--- config.mk ---
export PLATFORM = asap7
export DESIGN_NAME = wb_axi_drain_ctrl
export DESIGN_NICKNAME = d
export VERILOG_FILES = /design/src/rtl/wb_axi_drain_ctrl.sv
export SDC_FILE = /design/constraint.sdc
export NUM_CORES = 1
export LEC_CHECK = 0
export ABC_AREA = 1
export BUFFER_PORTS_ARGS = -buffer_cell BUFx2_ASAP7_75t_R
export CORE_ASPECT_RATIO = 1.75
export CORE_UTILIZATION = 55
export CORNER = BC
export CTS_CLUSTER_DIAMETER = 15
export DETAILED_ROUTE_END_ITERATION = 7
export GPL_ROUTABILITY_DRIVEN = 0
export PLACE_DENSITY = 0.81
export SLEW_MARGIN = 0
export SYNTH_ARGS = -nofsm -noshare
export SYNTH_HDL_FRONTEND = slang
export SYNTH_SLANG_ARGS = --single-unit
--- constraint.sdc ---
# times in ps, capacitances in fF
create_clock -name clk -period 543 [get_ports clk]
set_clock_uncertainty 20 [all_clocks]
set_input_delay 54.3 -clock clk [delete_from_list [all_inputs] [get_ports clk]]
set_output_delay 54.3 -clock clk [all_outputs]
set_load 2 [all_outputs]
--- src/rtl/wb_axi_drain_ctrl.sv ---
// rtl/wb_axi_drain_ctrl.sv - drains the write-buffer head line as one 4-beat AXI4 INCR write burst
// Optional feature macro: WB_DRAIN_ERR_EN (sticky bresp error flag and first error address)
module wb_axi_drain_ctrl #(
    parameter int          ADDR_W    = 32,
    parameter int          LINE_W    = 128,
    parameter int          BEAT_W    = 32,
    parameter logic [3:0]  AXI_ID    = 4'd1,
    parameter int          MAX_DEFER = 15
) (
    input  logic                  clk,
    input  logic                  rst,
    input  logic                  wb_wen_i,
    input  logic [ADDR_W-1:0]     wb_waddr_i,
    input  logic [LINE_W-1:0]     wb_wdata_i,
    input  logic                  wb_full_i,
    output logic                  wb_done_o,
    input  logic                  rd_req_i,
    output logic                  busy_o,
    output logic [3:0]            awid_o,
    output logic [ADDR_W-1:0]     awaddr_o,
    output logic [7:0]            awlen_o,
    output logic [2:0]            awsize_o,
    output logic [1:0]            awburst_o,
    output logic                  awvalid_o,
    input  logic                  awready_i,
    output logic [BEAT_W-1:0]     wdata_o,
    output logic [BEAT_W/8-1:0]   wstrb_o,
    output logic                  wlast_o,
    output logic                  wvalid_o,
    input  logic                  wready_i,
    input  logic [1:0]            bresp_i,
    input  logic                  bvalid_i,
    output logic                  bready_o
`ifdef WB_DRAIN_ERR_EN
    ,
    output logic                  err_o,
    output logic [ADDR_W-1:0]     err_addr_o
`endif
);

    localparam int BEATS   = LINE_W / BEAT_W;
    localparam int BEAT_CW = (BEATS > 1) ? $clog2(BEATS) : 1;
    localparam int DEFER_W = $clog2(MAX_DEFER + 1);
    localparam logic [BEAT_CW-1:0] LAST_BEAT = BEAT_CW'(BEATS - 1);
    localparam logic [DEFER_W-1:0] DEFER_MAX = DEFER_W'(MAX_DEFER);

    typedef enum logic [2:0] {
        S_IDLE,
        S_AW,
        S_W,
        S_B,
        S_DONE
    } state_t;

    state_t               r_state;
    state_t               w_next;
    logic [ADDR_W-1:0]    r_addr;
    logic [LINE_W-1:0]    r_line;
    logic [BEAT_CW-1:0]   r_beat;
    logic [DEFER_W-1:0]   r_defer;
    logic                 w_start;
    logic                 w_last_beat;

    // Refills win arbitration unless the buffer is full or the drain has waited too long.
    assign w_start     = wb_wen_i && (!rd_req_i || wb_full_i || (r_defer == DEFER_MAX));
    assign w_last_beat = (r_beat == LAST_BEAT);

    always_ff @(posedge clk or posedge rst) begin
        if (rst) begin
            r_state <= S_IDLE;
        end else begin
            r_state <= w_next;
        end
    end

    always_comb begin
        w_next = r_state;
        case (r_state)
            S_IDLE: if (w_start)                   w_next = S_AW;
            S_AW:   if (awready_i)                 w_next = S_W;
            S_W:    if (wready_i && w_last_beat)   w_next = S_B;
            S_B:    if (bvalid_i)                  w_next = S_DONE;
            S_DONE:                                w_next = S_IDLE;
            default:                               w_next = S_IDLE;
        endcase
    end

    always_comb begin
        awvalid_o = 1'b0;
        wvalid_o  = 1'b0;
        wlast_o   = 1'b0;
        bready_o  = 1'b0;
        wb_done_o = 1'b0;
        busy_o    = (r_state != S_IDLE);
        case (r_state)
            S_AW:   awvalid_o = 1'b1;
            S_W: begin
                wvalid_o = 1'b1;
                wlast_o  = w_last_beat;
            end
            S_B:    bready_o  = 1'b1;
            S_DONE: wb_done_o = 1'b1;
            default: ;
        endcase
    end

    always_ff @(posedge clk or posedge rst) begin
        if (rst) begin
            r_addr  <= '0;
            r_line  <= '0;
            r_beat  <= '0;
            r_defer <= '0;
        end else begin
            case (r_state)
                S_IDLE: begin
                    if (w_start) begin
                        r_addr  <= wb_waddr_i;
                        r_line  <= wb_wdata_i;
                        r_defer <= '0;
                    end else if (wb_wen_i) begin
                        if (r_defer != DEFER_MAX) begin
                            r_defer <= r_defer + 1'b1;
                        end
                    end else begin
                        r_defer <= '0;
                    end
                end
                S_AW: if (awready_i) r_beat <= '0;
                S_W:  if (wready_i)  r_beat <= r_beat + 1'b1;
                default: ;
            endcase
        end
    end

    assign awid_o    = AXI_ID;
    assign awaddr_o  = r_addr;
    assign awlen_o   = 8'(BEATS - 1);
    assign awsize_o  = 3'b010;
    assign awburst_o = 2'b01;
    assign wdata_o   = r_line[int'(r_beat) * BEAT_W +: BEAT_W];
    assign wstrb_o   = '1;

`ifdef WB_DRAIN_ERR_EN
    logic                 r_err;
    logic [ADDR_W-1:0]    r_err_addr;

    // Only the first failing burst is recorded; the entry is still popped.
    always_ff @(posedge clk or posedge rst) begin
        if (rst) begin
            r_err      <= 1'b0;
            r_err_addr <= '0;
        end else if ((r_state == S_B) && bvalid_i && (bresp_i != 2'b00) && !r_err) begin
            r_err      <= 1'b1;
            r_err_addr <= r_addr;
        end
    end

    assign err_o      = r_err;
    assign err_addr_o = r_err_addr;
`else
    logic w_unused_bresp;
    assign w_unused_bresp = ^bresp_i;
`endif

endmodule

# Word level (Yosys, flattened, before mapping)
# Index checks and enable logic that the tools add are counted.
[totals] regBits=169 input_bits=170
[op_classes] n_addsub=2 n_eq_ne=13 shifts=1 muxes=16 reduce_logical=12
[op_table] cell="128-bit by 8-bit indexed part select with 32-bit output" n=1
[op_table] cell="3-bit two-way mux" n=4
[op_table] cell="4-bit two-way mux" n=3
[op_table] cell="3-bit case mux with 4 select lines" n=1
[op_table] cell="2-bit inequality test, second input constant" n=5
[op_table] cell="3-bit by 2-bit equality test with 1-bit output, second input constant" n=2
[op_table] cell="1-bit two-way mux" n=5
[op_table] cell="4-bit by 1-bit adder with 4-bit output, second input constant" n=1
[op_table] cell="4-bit equality test, second input constant" n=1
[op_table] cell="2-bit two-way mux" n=2
[op_table] cell="4-bit inequality test, second input constant" n=1
[op_table] cell="2-bit case mux with 2 select lines" n=1
[op_table] cell="2-bit AND reduction" n=2
[op_table] cell="4-bit AND reduction" n=1
[op_table] cell="3-bit by 1-bit equality test with 1-bit output, second input constant" n=1
[op_table] cell="3-bit equality test, second input constant" n=1
[op_table] cell="3-bit logical NOT" n=1
[op_table] cell="3-bit by 1-bit inequality test with 1-bit output, second input constant" n=1
[op_table] cell="3-bit AND reduction" n=1
[op_table] cell="3-bit nonzero test" n=1
[op_table] cell="2-bit by 1-bit adder with 2-bit output, second input constant" n=1
[op_table] cell="2-bit equality test, second input constant" n=1
[op_table] cell="1-bit logical AND" n=2
[op_table] cell="1-bit logical OR" n=2
[op_table] cell="2 further kinds" n=2

# Depth between registers and ports, before layout
[logic_depth] word_depth=6 mapped_depth=8 depth_no_buf=7

# Worst setup path before layout
# Ideal clock, no wire load.
[synth_timing] path_type="reg-to-output" startpoint="reg r_beat[0]" endpoint="out wdata_o[15]" arrival_ps=152.2 t_required_ps=468.7 setup_slack_ps=316.4 stages_incl_launch_ff=7 cell_sequence="DFFASRHQNx1 INVx1 BUFx2 BUFx2 AO21x1 AO21x1 NAND2x1"
[synth_between] elab_chain_len=1
[synth_rtl] element="start: declaration" line_no="59" rtl="logic [BEAT_CW-1:0] r_beat;"
[synth_rtl] element="start signal: assignment" line_no="129" rtl="S_W: if (wready_i) r_beat <= r_beat + 1'b1;"
[synth_rtl] element="128-bit by 8-bit indexed part select with 32-bit output" line_no="140" rtl="assign wdata_o = r_line[int'(r_beat) * BEAT_W +: BEAT_W];"
[synth_rtl] element="end: declaration" line_no="26" rtl="output logic [BEAT_W-1:0] wdata_o,"
# Every way passes these cells.

# Worst setup path in the final report
[layout_timing] startpoint="reg r_state[0]" endpoint="reg r_line[57]"
[layout_between] elab_chain_len=2
[layout_rtl] element="start: declaration" line_no="55" rtl="state_t r_state;"
[layout_rtl] element="start signal: assignment" line_no="72" rtl="r_state <= w_next;"
[layout_rtl] element="3-bit logical NOT" line_no="114" rtl="case (r_state)"
[layout_rtl] element="2-bit AND reduction (no line)"
[layout_rtl] element="end signal: assignment" line_no="118" rtl="r_line <= wb_wdata_i;"
[layout_rtl] element="end: declaration" line_no="58" rtl="logic [LINE_W-1:0] r_line;"
# Every way passes these cells.
# A chain may end at the register's enable or synchronous reset.

==> impl_metrics.env <==
export IMPL_die_h_microns=24.1
export IMPL_rows=81
export IMPL_clock_root_buffer="BUFx8"
export IMPL_dieArea_sq_um=351
export IMPL_yosysWarnings=1
export IMPL_grt_remaining_overflow=0
export IMPL_ys_top_cells_by_area="DFFASRHQNx1, NOR2x2, AND2x4"
export IMPL_p_per_area_mw_per_mm2=15200
export IMPL_synth_async_reset_ratio_pct=100
export IMPL_r2r_slack_ps=194
export IMPL_hold_slack_ps=-9.19
export IMPL_grt_usage_pct=11.6
export IMPL_cts_tree="built"
export IMPL_synth_cells=992
export IMPL_cts_buffers=17
export IMPL_placed_area_sq_um=175
export IMPL_vias=10600
export IMPL_place_ws_ps=227
export IMPL_start_util_pct=55.8
export IMPL_ant_nets=0
export IMPL_fp_dieW_microns=14.6
export IMPL_synth_avg_cell_area_sq_um=0.154
export IMPL_synth_top_area_share_pct=41.9
export IMPL_final_setup_viol_count=0
export IMPL_critical_path_max_stage_delay_ps=72
export IMPL_cts_htree_levels=4
export IMPL_worstPathMaxFanout=54
export IMPL_hold_viol=5
export IMPL_worstPathArrival_ps=373
export IMPL_crit_type="reg -> reg"
export IMPL_clock_latency_ps=60
export IMPL_min_period_over_period_pct=64.3
export IMPL_end_kind="flop"
export IMPL_area_delta_synth_final_pct=30.4
export IMPL_syn_cell_area_sq_um=153
export IMPL_cts_resized=0
export IMPL_cts_setup_buffers=0
export IMPL_grt_max_degree=81
export IMPL_drt_wl_total_microns=3230
export IMPL_reg2reg_from="r_state[0]"
export IMPL_fmax_mhz=2870
export IMPL_cp_data_required_time_ps=567
export IMPL_grt_pass1_vias=10800
export IMPL_yosysSeqAreaShare_pct=41.9
export IMPL_p_leak_nw=116
export IMPL_slew_viol_final=0
export IMPL_crit_top_cell="NOR2x2"
export IMPL_synth_top_area_cell="DFFASRHQNx1"
export IMPL_slowest_stage="NAND3x2"
export IMPL_routedWlPerCell_microns=1.80
export IMPL_post_route_util_pct=72.7
export IMPL_cts_buffer_depth=2
export IMPL_remaining_drc_errors=0
export IMPL_nets=1788
export IMPL_grt_pass1_wl_microns=5240
export IMPL_reg2reg_depth=6
export IMPL_hold_class="in -> async"
export IMPL_slew_headroom_pct=16.2
export IMPL_regArea_sq_um=64.1
export IMPL_fin_area_sq_um=199
export IMPL_fp_coreArea_sq_um=274
export IMPL_final_setup_worst_slack_ps=194
export IMPL_drive_above_1_share_pct=50.0
export IMPL_rsz0062_at_grt="false"
export IMPL_yosysUniqueCellTypes=26
export IMPL_multi_input_area_sq_um=74.6
export IMPL_crit_path_start_kind="flop"
export IMPL_fin_cells=1793
export IMPL_r2r_end="r_line[57]"
export IMPL_fin_crit_ps=349
export IMPL_vias_per_cell=5.92
export IMPL_maxCapViolCount=0
export IMPL_worstMarginPinSlew_ps=268
export IMPL_hpwl_microns=2020
export IMPL_io_pins=261
export IMPL_fillers=1053
export IMPL_setup_tns_final_ps=0
export IMPL_portBuffers=237
export IMPL_ir_worst_vdd_uv=5070
export IMPL_num_antenna_cells=0
export IMPL_ys_ff_latch=169
export IMPL_clk_transition_reported_paths_ps=10
export IMPL_clkSinkCount=169
export IMPL_status="finished, violations left"
export IMPL_layout_common_cells="BUFx2, TIEHIx1, DFFASRHQNx1, NOR2x2, AO21x1"
export IMPL_firstDrtPassIters=4
export IMPL_drt_iter0_drc=189
export IMPL_violations="negative hold slack"
export IMPL_path_cells="NAND2x2 > NOR2x2 > NAND3x2 > BUFx6f > NOR2x1 > NOR2x2"
export IMPL_synth_main_ff_cell="DFFASRHQNx1"
export IMPL_dp_cells=1519
export IMPL_p_total_mw=3.03
export IMPL_final_common_cell="BUFx2"
-- sequential cells by signal, indices dropped and copies added, names as in the netlist --
name,flops
r_line,128
awaddr_o,32
r_defer,4
r_state,3
r_beat,2
-- report_power, final --
group          leakage [nW]  internal [mW]  total (mW)  switching (mW)
combinational          88.4          0.752        1.55           0.793
clock                  6.77          0.336       0.541           0.205
sequential             20.5          0.799       0.942           0.143
total                   116           1.89        3.03            1.14
-- how the worst max path moves through the flow --
stage               cells after the start  slack, ps          end        from
floorplan                               1        151  awaddr_o[0]         rst
global placement                        8        228   r_line[85]   wb_full_i
detailed placement                      6        227   r_line[85]  r_state[0]
CTS                                     5        194  wdata_o[19]   r_beat[1]
global route                            5        186  wdata_o[19]   r_beat[1]
finish                                  6        194   r_line[57]  r_state[0]
-- cell type report --
class | count | share of cell area [%]
timing repair buffer | 496 | 18.4
clock inverter | 9 | 0.381
clock buffer | 23 | 3.15
sequential | 169 | 32.2
tap | 162 | 2.37
inverter | 84 | 1.87
multi-input combinational | 660 | 37.5
tie | 190 | 4.17
-- worst max-delay path: cells and delay by family, from the launching register on --
| family | cells | cell delay (ps) |
|---|---|---|
| flops | 1 | 55 |
| buf+inv | 1 | 41 |
| simple gates | 5 | 152 |
-- kinds of logic after synthesis --
group           count (synthesis)  synth area share [%]
flops                         169                  41.9
other cells                     2                0.0572
xor+xnor                        1                 0.105
compound gates                171                  10.6
simple gates                  488                  38.1
buf+inv                       161                  9.17
-- synth_stat cells, types with 2 or more instances --
| cell | instances |
|---|---|
| AND2x2 | 22 |
| AND2x4 | 110 |
| AND3x1 | 3 |
| AO21x1 | 133 |
| AOI21x1 | 2 |
| BUFx12f | 22 |
| BUFx2 | 44 |
| BUFx3 | 3 |
| BUFx4f | 3 |
| BUFx6f | 5 |
| DFFASRHQNx1 | 169 |
| INVx1 | 83 |
| NAND2x1 | 81 |
| NAND3x1 | 2 |
| NOR2x1 | 118 |
| NOR2x2 | 149 |
| OAI21x1 | 34 |
-- repair_timing --
| action | CTS | global route |
|---|---|---|
| hold buffers | 242 | 0 |
| hold endpoints to repair | 161 | 0 |
| endpoints found under the setup margin | 0 | 0 |
-- layer usage --
metal	vias to the layer above	routed length (microns)	GRT usage, %	share of wire [%]
M3	709	1720	25.2	53
M7	-	0	0	0
M2	5711	1010	23.1	31
M5	0	147	4.10	4.6
M6	0	0	0	0
M4	137	352	4.08	11
M1	4065	-	-	-
Note: power is estimated with default switching activity, not from simulation.
